## src/rtl/alu_sequencer.sv

```systemverilog
// alu_sequencer: program-driven controller for an external W-bit ALU (add/sub/and/or).
// Steps LDI/ALU/HALT/NOP words from a small memory, accumulating results in acc.
module alu_sequencer #(
   parameter int DEPTH = 16,
   parameter int W     = 8
) (
   input  logic                     clk,
   input  logic                     rst,
   input  logic                     prog_we,
   input  logic [$clog2(DEPTH)-1:0] prog_addr,
   input  logic [W+3:0]             prog_data,
   input  logic                     start,
   output logic                     busy,
   output logic                     done,
   output logic [W-1:0]             acc,
   output logic [W-1:0]             alu_a,
   output logic [W-1:0]             alu_b,
   output logic [1:0]               alu_op,
   input  logic [W-1:0]             alu_c,
   output logic [1:0]               dbg_state
);

   localparam int AW = $clog2(DEPTH);

   localparam logic [1:0] S_IDLE  = 2'd0;
   localparam logic [1:0] S_FETCH = 2'd1;
   localparam logic [1:0] S_EXEC  = 2'd2;
   localparam logic [1:0] S_DONE  = 2'd3;

   localparam logic [1:0] C_LDI  = 2'b00;
   localparam logic [1:0] C_ALU  = 2'b01;
   localparam logic [1:0] C_HALT = 2'b10;

   localparam logic [W+3:0]  HALT_WORD = {C_HALT, {(W+2){1'b0}}};
   localparam logic [AW-1:0] PC_LAST   = AW'(DEPTH - 1);

   logic [1:0]    r_state;
   logic [AW-1:0] r_pc;
   logic [W-1:0]  r_acc;
   logic [W+3:0]  r_ir;
   logic [W+3:0]  r_mem [DEPTH];
   logic [1:0]    w_class;

   assign w_class = r_ir[W+3:W+2];

   // ALU operands come straight from registers so alu_c settles within EXEC.
   assign alu_a     = r_acc;
   assign alu_b     = r_ir[W-1:0];
   assign alu_op    = r_ir[W+1:W];
   assign acc       = r_acc;
   assign busy      = (r_state != S_IDLE);
   assign done      = (r_state == S_DONE);
   assign dbg_state = r_state;

   always_ff @(posedge clk or posedge rst) begin
      if (rst) begin
         r_state <= S_IDLE;
         r_pc    <= '0;
         r_acc   <= '0;
         r_ir    <= HALT_WORD;
         for (int i = 0; i < DEPTH; i++) begin
            r_mem[i[AW-1:0]] <= HALT_WORD;
         end
      end else begin
         case (r_state)
            S_IDLE: begin
               if (prog_we) begin
                  r_mem[prog_addr] <= prog_data;
               end
               if (start) begin
                  r_pc    <= '0;
                  r_state <= S_FETCH;
               end
            end
            S_FETCH: begin
               r_ir    <= r_mem[r_pc];
               r_state <= S_EXEC;
            end
            S_EXEC: begin
               if (w_class == C_LDI) begin
                  r_acc <= r_ir[W-1:0];
               end else if (w_class == C_ALU) begin
                  r_acc <= alu_c;
               end
               // HALT leaves pc on the HALT word; the last word ends the run without wrapping.
               if (w_class == C_HALT || r_pc == PC_LAST) begin
                  r_state <= S_DONE;
               end else begin
                  r_pc    <= r_pc + AW'(1);
                  r_state <= S_FETCH;
               end
            end
            default: begin
               r_state <= S_IDLE;
            end
         endcase
      end
   end

endmodule

```

## config.mk

```make
export PLATFORM = asap7
export DESIGN_NAME = alu_sequencer
export DESIGN_NICKNAME = d
export VERILOG_FILES = /design/src/rtl/alu_sequencer.sv
export SDC_FILE = /design/constraint.sdc
export NUM_CORES = 1
export LEC_CHECK = 0
export ABC_CLOCK_PERIOD_IN_PS = 1140
export BUFFER_PORTS_ARGS = -buffer_cell BUFx4_ASAP7_75t_R
export CORE_MARGIN = 1.2
export CORE_UTILIZATION = 45
export CORNER = TC
export DETAILED_ROUTE_END_ITERATION = 8
export HOLD_SLACK_MARGIN = 5.0
export PLACE_DENSITY_LB_ADDON = 0.2
export SLEW_MARGIN = 10
export SYNTH_ARGS = -nofsm -noshare
export SYNTH_HDL_FRONTEND = slang
export SYNTH_SLANG_ARGS = --single-unit
```

## constraint.sdc

```tcl
# times in ps, capacitances in fF
create_clock -name clk -period 1140 [get_ports clk]
set_input_delay 285 -clock clk [delete_from_list [all_inputs] [get_ports clk]]
set_output_delay 285 -clock clk [all_outputs]
set_load 10 [all_outputs]
```

==> results of run 1 <==
-- state kept, by name, indices dropped and copies added, names as in the netlist --
| name | cells |
|---|---|
| r_mem | 192 |
| r_ir | 12 |
| acc | 8 |
| r_pc | 4 |
| dbg_state | 2 |
-- stage by stage --
| stage | setup slack, ps | utilization |
|---|---|---|
| after global routing | 532.2 | 0.5016 |
| after detailed placement | 529.4 | 0.4837 |
| after global placement | 533.3 | 0.4837 |
| final | 545.7 | 0.5016 |
| after CTS | 544.8 | 0.5004 |
| after floorplan | 425.8 | - |
-- worst paths after layout --
path	cells past startpoint	end	startpoint
max	2	dbg_state[0]	dbg_state[0]$_DFFE_PP0P_
min	1	r_pc[0]$_DFFE_PP0P_	r_pc[0]$_DFFE_PP0P_
max reg2reg	4	r_mem[41]$_DFFE_PP0P_	dbg_state[0]$_DFFE_PP0P_
min reg2reg	1	r_pc[0]$_DFFE_PP0P_	r_pc[0]$_DFFE_PP0P_
max in group asynchronous	3	r_mem[143]$_DFFE_PP1P_	rst
min in group asynchronous	2	r_mem[188]$_DFFE_PP0P_	rst
-- per-layer routing --
metal | up-vias | part of all wire
M3 | 673 | 0.48
M2 | 6652 | 0.40
M7 | - | 0
M6 | 0 | 0
M4 | 72 | 0.097
M1 | 3995 | -
M5 | 0 | 0.023
-- cells in the mapped netlist (all sizes together) --
cell type and instances:
AOI21 37, AO32 1, DFFASRHQN 218, TIEHI 1, OR4 1, NAND2 210, OA211 25, OAI21 10
OR2 2, AND2 41, OR5 2, XNOR2 1, OA21 260, AND3 12, INV 93, OR3 4
BUF 115, AND5 3, NAND3 1, OAI22 1, AO21 59, AND4 1, AO221 12, OA222 24
NOR2 11
-- area by class of cell --
cell class,instances,area [um2],area share
multi-input cells,718,72.49,0.3900
inverters,93,4.155,0.02235
tie cells,218,9.535,0.05129
well taps,142,4.141,0.02227
flip-flops and latches,218,82.64,0.4445
repair buffers,62,6.721,0.03616
clock buffers,43,6.211,0.03341
-- cell families (layout without fill, tap and decap cells) --
family / Yosys count / in the layout / share of synthesized area
DFF: 218 / 218 / 0.4884
and+or+nand+nor: 288 / 288 / 0.1538
buffers and inverters: 208 / 198 / 0.08297
AOI/OAI and AO/OA: 429 / 429 / 0.2737
xor gates and xnor gates: 1 / 1 / 0.0009478
other: 1 / 218 / 0.0002585
-- power by group through the flow --
stage | Combinational, uW | Clock, uW | Sequential [uW]
4_1_cts | 534 | 181 | 467
5_1_grt | 560 | 189 | 473
6_report | 536 | 179 | 467
3_5_place_dp | 532 | 0 | 472
2_1_floorplan | 494 | 0 | 457
3_3_place_gp | 528 | 0 | 472
==> run_results.csv, run 1 <==
group,metric,value,unit
status,status,"finished clean",
synth,netlist.area_leader.share,0.4884,
drt,m3_wirelength,1.777,mm
power_and_ir_drop,power,1182,uW
die,die_x,21.79,um
sta,slew_headroom,0.05109,
drt,m4_wirelength,359,um
drt,ant_nets,0,
sta,fin_skew,7.307,ps
final_layout,drive_gt1_frac,0.3432,
global_routing,busiest_layer,"M2",
hold_path,min_path_type,"reg2reg",
synth,synth_area_leaders,"DFFASRHQNx1 (49%), OA21x2 (16%), NAND2x1 (11%)",
sta,worst_slew_pin_slew,303.7,ps
critical_path,crit_family,"flip-flops",
die,core-area,370.6,um2
critical_path,crit_required,855,ps
drt,vias,11390,
critical_path,slowest_stage,"DFFASRHQNx1",
synth,synth_area_leader_cell,"DFFASRHQNx1",
placed_design,hpwl,2.241,mm
drt,drc,0,
die,die_area,474.8,um2
global_routing,grt_pass1_wl,5.672,mm
critical_path,worstPathArrival,309,ps
synth,synth_area_per_cell,0.1478,um2
placed_design,placement.cell_area,179.2,um2
synth,ys_ff_latch,218,
drt,wl_per_cell,2.476,um
placed_design,dp.cells,1450,
global_routing,globalRoutem2Util,0.2343,
critical_path,path_cells,"INVx1 -> BUFx4",
final_layout,n_fill_cell,1919,
synth,synth_area,169.2,um2
sta,grt_setup_unrepaired,"false",
sta,fmax,1683,MHz
synth,synth_cells,1145,
global_routing,m3_usage,0.1816,
global_routing,first_global_vias,9840,
die,io-pin-count,58,
power_and_ir_drop,p_comb_frac,0.454,
die,num_rows,71,
power_and_ir_drop,p_per_area,6360,nW/um2
synth,ys_types,30,
critical_path,start_kind,"flip-flop",
critical_path,critPathKind,"reg2out",
global_routing,m4_usage,0.01883,
critical_path,max_stage_delay,116,ps
cts,clk_latency,100,ps
cts,clkTransAtPathRegs,15,ps
cts,cts_buffer_depth,3,
sta,setup-tns-final,0,ps
sta,hold_viol,0,
power_and_ir_drop,p_sw,413.4,uW
drt,drt_iter0_markers,219,
power_and_ir_drop,p_clk_frac,0.151,
final_layout,final_common_cell,"OA21x2",
sta,drv_slew,0,
flow_run,cap_viol_max_count,0,
global_routing,grt-ovfl-total,0,
critical_path,path_max_fanout,11,
critical_path,critPathBufInv,2,
cts,cts_sinks,218,
global_routing,grt_max_degree,161,
cts,post_cts_resized,0,
final_layout,nets,1366,
cts,cts_root_buffer,"BUFx4",
die,die_h,21.79,um
sta,whs,60.35,ps
critical_path,ff2ff_setup_slack,706,ps
sta,finalSetupViolCount,0,
final_layout,syn2layout_area_growth,9.857,%
power_and_ir_drop,p_leak,0.1285,uW
sta,min_period_over_period,0.5213,
cts,cts_tree,"built",
cts,holdBufCountCts,0,
drt,first_pass_iters,3,
cts,postCtsSetupBuffers,0,
final_layout,final_cell_mix,"OA21x2 (260), DFFASRHQNx1 (218), TIEHIx1 (218)",
cts,cts_buffers,27,
power_and_ir_drop,internal_power,768.8,uW
power_and_ir_drop,peakVddDrop,1851,uV
placed_design,numPortBuffers,57,
synth,seq_area_frac_synth,0.4884,
die,initial_core_util,0.4566,
final_layout,final_area,185.9,um2
final_layout,fin_cells,1494,
final_layout,diodes,0,
drt,wl_m2,1.478,mm
drt,routed_wl,3.699,mm
critical_path,worst_setup_path_end_kind,"primary output",
cts,htree_levels,1,
global_routing,grt_usage,0.09237,
placed_design,gp_congestion,0.5455,
synth,ys_warn_count,1,
power_and_ir_drop,seqPwrFrac,0.395,
drt,via_per_inst,7.625,
sta,period_minus_slack,594.3,ps
power_and_ir_drop,swShare,0.3497,
(Power assumes the default switching activity.)
==> run 2, diff against run 1 <==
- ABC_CLOCK_PERIOD_IN_PS: 1140 -> 560
- clock period: 1140 -> 560 ps (I/O delays scaled with it)
==> run 2 against run 1 <==
- first-iteration DRC count increased by 30%
- count of clock-buffer cells in the layout rose by 1
- cell count is 1.1% higher
- core utilization is 0.41 points higher
- largest cell class unchanged
- via count shrank 1.1%
==> run_results.csv, run 2 (synthesis gave the netlist of run 1 again) <==
group,metric,value,unit
status,status,"finished clean",
cts,cts_root_buffer,"BUFx4",
final_layout,nets,1380,
die,num_rows,71,
final_layout,n_fill_cell,1959,
final_layout,fin_cells,1510,
sta,fmax,2222,MHz
flow_run,cap_viol_max_count,0,
final_layout,largest_reg_flops,192,
critical_path,reg2reg_depth,6,
critical_path,path_max_fanout,10,
sta,whs,57.79,ps
critical_path,max_stage_delay,106,ps
cts,holdBufCountCts,0,
critical_path,crit_required,420,ps
drt,drc,0,
die,die_h,21.79,um
power_and_ir_drop,power,2409,uW
sta,grt_setup_unrepaired,"false",
final_layout,drive_gt1_frac,0.3509,
cts,post_cts_resized,0,
final_layout,final_cell_mix,"OA21x2 (260), DFFASRHQNx1 (218), TIEHIx1 (218)",
final_layout,final_common_cell,"OA21x2",
placed_design,dp.cells,1464,
sta,worst_slew_pin_slew,263.4,ps
critical_path,critPathKind,"reg2out",
drt,ant_nets,0,
final_layout,utilization,0.5057,
die,core-area,370.6,um2
sta,drv_slew,0,
drt,wl_per_cell,2.453,um
power_and_ir_drop,peakVddDrop,3381,uV
die,initial_core_util,0.4566,
power_and_ir_drop,p_per_area,12850,nW/um2
critical_path,ff2ff_setup_slack,120,ps
drt,routed_wl,3.704,mm
critical_path,worstPathArrival,310,ps
cts,clkTransAtPathRegs,15,ps
global_routing,grt-ovfl-total,0,
placed_design,hpwl,2.361,mm
sta,period_minus_slack,449.9,ps
cts,clk_latency,101,ps
critical_path,crit_start,"dbg_state[1]$_DFFE_PP0P_",
drt,first_pass_iters,4,
final_layout,syn2layout_area_growth,10.75,%
critical_path,r2r_end,"r_ir[6]$_DFFE_PP0P_",
global_routing,first_global_vias,9929,
sta,finalSetupViolCount,0,
cts,cts_tree,"built",
drt,drt_iter0_markers,285,
cts,cts_sinks,218,
global_routing,grt_max_degree,98,
die,io-pin-count,58,
sta,setup-tns-final,0,ps
global_routing,grt_usage,0.09277,
cts,cts_buffer_depth,3,
cts,postCtsSetupBuffers,0,
critical_path,path_cells,"INVx1 -> BUFx4",
placed_design,gp_congestion,0.5651,
cts,cts_buffers,27,
critical_path,slowest_stage,"DFFASRHQNx1",
die,die_area,474.8,um2
drt,via_per_inst,7.462,
critical_path,critPathBufInv,2,
final_layout,diodes,0,
critical_path,crit_family,"flip-flops",
placed_design,numPortBuffers,57,
sta,hold_viol,0,
critical_path,worst_setup_path_end_kind,"primary output",
critical_path,start_kind,"flip-flop",
die,die_x,21.79,um
critical_path,r2r-start,"r_pc[0]$_DFFE_PP0P_",
sta,fin_skew,8.069,ps
hold_path,min_path_type,"in2async",
cts,htree_levels,1,
sta,min_period_over_period,0.8035,
final_layout,top_register,"r_mem",
global_routing,grt_pass1_wl,5.672,mm
sta,slew_headroom,0.1768,
power_and_ir_drop,p_leak,0.1310,uW
drt,vias,11270,
run 2: stage by stage:
step | instance area, um2 | setup slack, ps
floorplan | 178.7 | 132.4
global placement | 180.6 | 134.9
detailed placement | 180.6 | 128.5
CTS | 187.0 | 107.6
global route | 187.4 | 95.97
finish | 187.4 | 110.1
run 2: worst register-to-register path: stages, from the launching register on:
cell         delay (ps)
DFFASRHQNx1         112
BUFx10               60
NAND2x1             127
OA21x2               29
OA222x2              36
OA211x2              32
AO221x1              23
run 2: cell type report:
type                    instances  area [um2]  share of cell area
clock buffers                  44       6.255             0.03337
clock inverters                 1     0.07290           0.0003890
inverters                      93       4.155             0.02217
multi-input cells             718       72.49              0.3868
flip-flops and latches        218       82.64              0.4410
well taps                     142       4.141             0.02209
tie cells                     218       9.535             0.05088
repair buffers                 76       8.121             0.04333
run 2: metal layers:
layer	share of wire	wire, um	up-vias	track usage
M1	-	-	4025	-
M2	0.39	1448	6567	0.2318
M3	0.48	1774	612	0.1810
M4	0.098	362	63	0.02053
M5	0.032	119	0	0.02171
M6	0	0	0	0
M7	0	0	-	0
run 2: worst max path at each step:
stage	to	slack (ps)	depth (start not counted)
after floorplan	r_ir[11]$_DFFE_PP1P_	132	1
after global placement	r_mem[114]$_DFFE_PP0P_	135	6
after detailed placement	r_mem[114]$_DFFE_PP0P_	129	6
after CTS	dbg_state[1]	108	2
after global routing	dbg_state[1]	96	2
final	dbg_state[1]	110	2
run 2: where the power goes:
group          leakage (uW)  internal, uW  switching (uW)  total [uW]
sequential           0.0413           796             158         954
combinational        0.0816           566             525        1090
clock               0.00818           205             160         364
total                 0.131          1570             842        2410
